### src/rtl/nbit_pipelined_cla_adder.sv
// Pipelined carry-lookahead adder/subtractor with valid/ready flow control.
// One lookahead block is resolved per pipeline stage; the whole pipe stalls together.
module nbit_pipelined_cla_adder #(
    parameter int BIT_NUMBER  = 64,
    parameter int BLOCK_WIDTH = 8
) (
    input  logic                  clk,
    input  logic                  rst,
    input  logic                  in_valid,
    output logic                  in_ready,
    input  logic [BIT_NUMBER-1:0] num_one,
    input  logic [BIT_NUMBER-1:0] num_two,
    input  logic                  cin,
    input  logic                  sub,
    output logic                  out_valid,
    input  logic                  out_ready,
    output logic [BIT_NUMBER:0]   S,
    output logic                  overflow
);

    localparam int W  = BIT_NUMBER;
    localparam int BW = BLOCK_WIDTH;
    localparam int NB = W / BW;

    logic [W-1:0] a_q [NB];
    logic [W-1:0] b_q [NB];
    logic [W-1:0] s_q [NB];
    logic         c_q [NB];
    logic         v_q [NB];
    logic         ov_q;

    logic [W-1:0] a_d [NB];
    logic [W-1:0] b_d [NB];
    logic [W-1:0] s_d [NB];
    logic         c_d [NB];
    logic         v_d [NB];
    logic         ov_d;

    logic         en;

    // Global stall: the pipe advances unless a result is stuck at the output.
    always_comb begin
        en = !v_q[NB-1] | out_ready;
    end

    // Each stage resolves its own block from its registered carry-in.
    always_comb begin
        logic [W-1:0]  ai;
        logic [W-1:0]  bi;
        logic [W-1:0]  si;
        logic          ci;
        logic          vi;
        logic [BW-1:0] g;
        logic [BW-1:0] p;
        logic [BW:0]   c;
        logic          t;
        logic          acc;
        int            pk;
        ai   = '0;
        bi   = '0;
        si   = '0;
        ci   = 1'b0;
        vi   = 1'b0;
        g    = '0;
        p    = '0;
        c    = '0;
        t    = 1'b0;
        acc  = 1'b0;
        pk   = 0;
        ov_d = 1'b0;
        for (int k = 0; k < NB; k++) begin
            pk = (k == 0) ? 0 : k - 1;
            if (k == 0) begin
                ai = num_one;
                bi = num_two ^ {W{sub}};
                si = '0;
                ci = cin ^ sub;
                vi = in_valid;
            end else begin
                ai = a_q[pk];
                bi = b_q[pk];
                si = s_q[pk];
                ci = c_q[pk];
                vi = v_q[pk];
            end
            g = ai[k*BW +: BW] & bi[k*BW +: BW];
            p = ai[k*BW +: BW] ^ bi[k*BW +: BW];
            c = '0;
            c[0] = ci;
            // Flattened sum-of-products lookahead for every carry.
            for (int i = 0; i < BW; i++) begin
                acc = ci;
                for (int m = 0; m <= i; m++) begin
                    acc = acc & p[m];
                end
                for (int j = 0; j <= i; j++) begin
                    t = g[j];
                    for (int m = j + 1; m <= i; m++) begin
                        t = t & p[m];
                    end
                    acc = acc | t;
                end
                c[i+1] = acc;
            end
            si[k*BW +: BW] = p ^ c[BW-1:0];
            a_d[k] = ai;
            b_d[k] = bi;
            s_d[k] = si;
            c_d[k] = c[BW];
            v_d[k] = vi;
            if (k == NB - 1) begin
                ov_d = c[BW] ^ c[BW-1];
            end
        end
    end

    // Stage registers: shift together when enabled, hold otherwise.
    always_ff @(posedge clk or posedge rst) begin
        if (rst) begin
            for (int k = 0; k < NB; k++) begin
                a_q[k] <= '0;
                b_q[k] <= '0;
                s_q[k] <= '0;
                c_q[k] <= 1'b0;
                v_q[k] <= 1'b0;
            end
            ov_q <= 1'b0;
        end else if (en) begin
            for (int k = 0; k < NB; k++) begin
                a_q[k] <= a_d[k];
                b_q[k] <= b_d[k];
                s_q[k] <= s_d[k];
                c_q[k] <= c_d[k];
                v_q[k] <= v_d[k];
            end
            ov_q <= ov_d;
        end
    end

    assign in_ready  = en;
    assign out_valid = v_q[NB-1];
    assign S         = {c_q[NB-1], s_q[NB-1]};
    assign overflow  = ov_q;

endmodule
### config.mk
export PLATFORM = ihp-sg13g2
export DESIGN_NAME = nbit_pipelined_cla_adder
export DESIGN_NICKNAME = d
export VERILOG_FILES = /design/src/rtl/nbit_pipelined_cla_adder.sv
export SDC_FILE = /design/constraint.sdc
export NUM_CORES = 2
export LEC_CHECK = 0
export BUFFER_PORTS_ARGS = -buffer_cell sg13g2_buf_2
export CORE_MARGIN = 24
export CORE_UTILIZATION = 52
export CTS_CLUSTER_DIAMETER = 150
export DETAILED_ROUTE_END_ITERATION = 7
export PLACE_DENSITY = 0.73
export SLEW_MARGIN = 20
export SYNTH_ARGS = -nofsm -noshare
export SYNTH_HDL_FRONTEND = slang
export SYNTH_SLANG_ARGS = --single-unit
export TNS_END_PERCENT = 50
### constraint.sdc
create_clock -name clk -period 53.1 [get_ports clk]
set_input_delay 15.93 -clock clk [delete_from_list [all_inputs] [get_ports clk]]
set_output_delay 15.93 -clock clk [all_outputs]
set_load 0.01 [all_outputs]
Word-level counts from Yosys, hierarchy flattened --
Cells that the tools add are included.
Operators by class: bitwise gates (word level) 604, reductions and logical operators 1
Operators by type and width (number):
- $or A1 B1 Y1 | 289
- $and A1 B1 Y1 | 288
- $xor A8 B8 Y8 | 16
- $and A8 B8 Y8 | 8
- $xor A64 B64 Y64 | 1
- $xor A1 B1 Y1 | 2
- $logic_not A1 Y1 | 1
Word-level totals: register bits after elaboration 1201, bits of input ports 134, output and inout port bits 68, logic and storage cells 644

Longest topological paths before layout --
depth after elaboration 18, gate-level depth with buffers 11, gate-level depth less buffers 8

Least setup slack after synthesis --
OpenSTA, ideal clock, no wires.
kind input to output, start in out_ready, end out in_ready, arrival 16618 ps, data required time 37170 ps, setup slack 20552 ps, stages 7, buffers on the path 5, cell sequence nor2b_1 buf_2 inv_1 buf_2 buf_2 buf_1 buf_1
Between the ends: longest elaborated chain between the ends 1
Ends and longest elaborated chain:
- from (decl) | RTL line 16 | input logic out_ready,
- $or A1 B1 Y1 | RTL line 43 | en = !v_q[NB-1] | out_ready;
- to (decl) | RTL line 10 | output logic in_ready,
Every way passes these cells.

Final worst setup path --
Same ends and word-level chain as after synthesis.

==> summary.md <==
| Metric | Value |
|---|---|
| Initial antenna violation count | 0 |
| Kind of end point of the critical path | output pin |
| Final setup violation count | 0 |
| DP Wirelength | 65,000 um |
| R2R Path End | a_d[421] |
| TritonCTS Sinks | 753 |
| Top post-synthesis cells by count | dfrbpq_1, mux2_1, buf_1 |
| CTS tree | built |
| Crit start category | input pin |
| Finished Cell Area | 65,800 um2 |
| CP top delay family | buffers and inverters |
| Status | complete, but fails checks |
| RSZ-0062 raised after global routing | no |
| Top-area cell type share of the netlist area | 0.628 |
| Top FF cell, synth | dfrbpq_1 |
| Overall Global Routing Usage | 0.0763 |
| Post-CTS Resized | 0 |
| Max-slew violation count | 0 |
| Pwr Density | approximately 33 nW/um2 |
| CP peak stage delay | about 220 ps |
| Area growth syn-to-layout | 12.1% |
| Cell repeated most along the worst path | buf_2 |
| Most common cell in the netlist | dfrbpq_1 |
| Pint | 0.00171 W |
| Tap Count | 0 |
| WS Path Type | in2out |
| Ports | between 200 and 250 |
| Chip width | 384 um |
| Final nets | between 2,000 and 3,000 |
| Highest clock rate | between 0.03 and 0.04 GHz |
| CP cell instances | buf_2 > nor2b_1 > inv_1 > buf_2 |
| Filler instances | 5,273 |
| Library cells used by synthesis | 36 |
| Clock slew at reported path FFs | 20 ps |
| Post-synthesis register bit count | about 750 |
| R2R setup slack | roughly 50,000 ps |
| Critical path data arrival time | about 17,000 ps |
| Rows | between 80 and 90 |
| Routed vias/inst | approximately 6.5 |
| Sw power | ~0.00046 W |
| Slew headroom | 0.863 |
| Routed WL | 86,900 um |
| R2r worst-path depth | 13 |
| Clk_skew | 15.8 ps |
| Vias in the first global route | 20,200 |
| Failing checks | fanout limit |
| Yosys warns | 1 |
| Effective utilization at floorplan | 0.526 |
| CTS H-Tree Depth | 4 |
| First-pass GRT wire length | ~140,000 um |
| ANT cells | 0 |
| Syn Area/Cell | 23.7 um2 |
| Syn_nets | between 2,000 and 3,000 |
| Switching fraction of total power | 0.211 |
| Crit path to | in_ready |
| GPL Wtd Cong | 0.496 |
| Final ANT Viol Nets | 0 |
| Area post-placement | 60,700 um2 |
| Worst reg2reg path startpoint | out_valid |
| Post-synthesis sequential area ratio | 0.628 |
| Max-fanout violation count | 1 |
| Setup Total Neg Slack | 0 ps |
| Clock buffer depth | 3 |
| Remaining DRCs | 0 |
| DR iter-0 viols | approximately 820 |
| Die Y | approximately 380 um |
| Critical path required time | ~37,000 ps |
| Synth Instances | between 2,000 and 2,500 |
| Top cells by area, synth | dfrbpq_1, mux2_1, xnor2_1 |
| Overflow after GRT | 0 |
| Crit path buffers/inverters | 3 |
| Drt first pass iters | 5 |
| Final min period | 32,460 ps |
| Mapped Area | 58,800 um2 |
| Max Cap Violations | 0 |
| Avg WL per Cell | a little over 30 um |
| Setup bufs post-CTS | 0 |
| Die area | roughly 150,000 um2 |
| Num CTS Buffers | about 110 |
| Hold Path Class | reg2reg |
| Critical path fanouts, max | 4 |
| Ratio of cells with drive above 1 in the final layout | 0.115 |
| Clock latency at the later pin of the worst-skew pair | about 350 ps |
| Worst Setup SP | out_ready |
| Buffers on Ports | about 200 |
| Core region area | about 110,000 um2 |
| Vias | 18,500 |
| Largest net degree at the start of global routing | 17 |
| Hold buffer count at cts | 0 |
| Final hold violations | 0 |
| Sequential share of power | 0.577 |
| Critical-path top delay cell | nor2b_1 |
| Fin crit share | 0.611 |
| Clock Power Share | 0.218 |
| Max VDD drop | roughly 0.45 mV |
| Comb power frac | 0.204 |
| Worst-margin pin slew | between 300 and 400 ps |
| Critical Path Stages | 4 |
| Post-synth top area cell | dfrbpq_1 |
| Root Driver | buf_16 |
| LEAKAGE | 3410 nW |
[worst min-delay path by stage]
stage	from	to	slack (ps)	cells after the start
6_report	s_d[160]	s_d[160]	280	2
5_1_grt	a_d[180]	a_d[116]	250	2
4_1_cts	a_d[180]	a_d[116]	260	2
3_5_place_dp	b_d[234]	b_d[170]	270	2
3_3_place_gp	s_d[160]	s_d[160]	270	2
2_1_floorplan	b_d[447]	b_d[447]	260	2
[power groups by stage]
stage | clock network [W] | logic [W] | registers [W]
finish | 0.000474 | 0.000443 | 0.00125
global route | 0.000496 | 0.000490 | 0.00128
floorplan | 0 | 0.000393 | 0.00125
CTS | 0.000477 | 0.000449 | 0.00126
global placement | 0 | 0.000430 | 0.00125
detailed placement | 0 | 0.000445 | 0.00126
[registers in the layout, summed over array words and instances (netlist names)]
signal,cells
s_d,224
S,65
b_d,224
out_valid,1
c_q,7
v_d,7
a_d,224
overflow,1
[cell families (layout without fill, tap and decap cells)]
group,after synthesis,after routing,share of synthesized area
flip-flops,753,753,0.628
buffers and inverters,258,623,0.0358
multiplexers,614,614,0.190
AND/OR/NAND/NOR,423,423,0.0609
AO/OA/AOI/OAI,252,252,0.0429
XOR/XNOR,174,174,0.0430
[metal layers]
layer | routed length (um) | global-route usage
Metal3 | 39200 | 0.126
Metal4 | 1220 | 0.000850
Metal2 | 46500 | 0.183
Metal5 | 16 | 0
[worst reg2reg max path: stages (launching register included)]
cell      delay [ps]
dfrbpq_1         210
nor2b_1          160
inv_1            140
buf_1            210
buf_1            250
buf_1            200
buf_1            170
buf_1            200
buf_1            220
buf_1            190
buf_1            160
buf_1            220
buf_1            260
mux2_1           210
[cell usage in the layout (no fill, tap or decap), drive strengths merged]
cell type,synthesis,final
dfrbpq,753,753
mux2,614,614
buf,233,597
nand2,159,159
o21ai,153,153
xnor2,139,139
nor2,80,80
a21oi,48,48
nor3,39,39
xor2,35,35
or2,32,32
nand3,31,31
inv,25,26
a221oi,25,25
and2,20,20
a21o,17,17
nand2b,15,15
nor4,11,11
or3,10,10
a22oi,9,9
nand4,7,7
nand3b,6,6
nor2b,5,5
or4,3,3
and3,3,3
and4,2,2
[per-stage QoR]
stage | hold slack (ps) | util | std cells | total power (W) | setup slack [ps]
3_5_place_dp | 272 | 0.543 | 2724 | 0.00171 | 20580
2_1_floorplan | 262 | - | 2474 | 0.00164 | 20550
6_report | 280 | 0.589 | 2839 | 0.00217 | 20640
4_1_cts | 262 | 0.589 | 2839 | 0.00218 | 20570
3_3_place_gp | 271 | 0.543 | 2724 | 0.00168 | 20530
5_1_grt | 255 | 0.589 | 2839 | 0.00227 | 20530
[final cells by class]
| cell class | count | area (um2) | share of cell area |
|---|---|---|---|
| multi-input cells | 1463 | 19800 | 0.300 |
| inverters | 25 | 136 | 0.00207 |
| clock buffers | 114 | 5170 | 0.0785 |
| flip-flops and latches | 753 | 36900 | 0.560 |
| repair buffers | 483 | 3870 | 0.0588 |
| clock inverters | 1 | 5.44 | 0.0000827 |
Note: power is estimated with default switching activity, not from simulation.
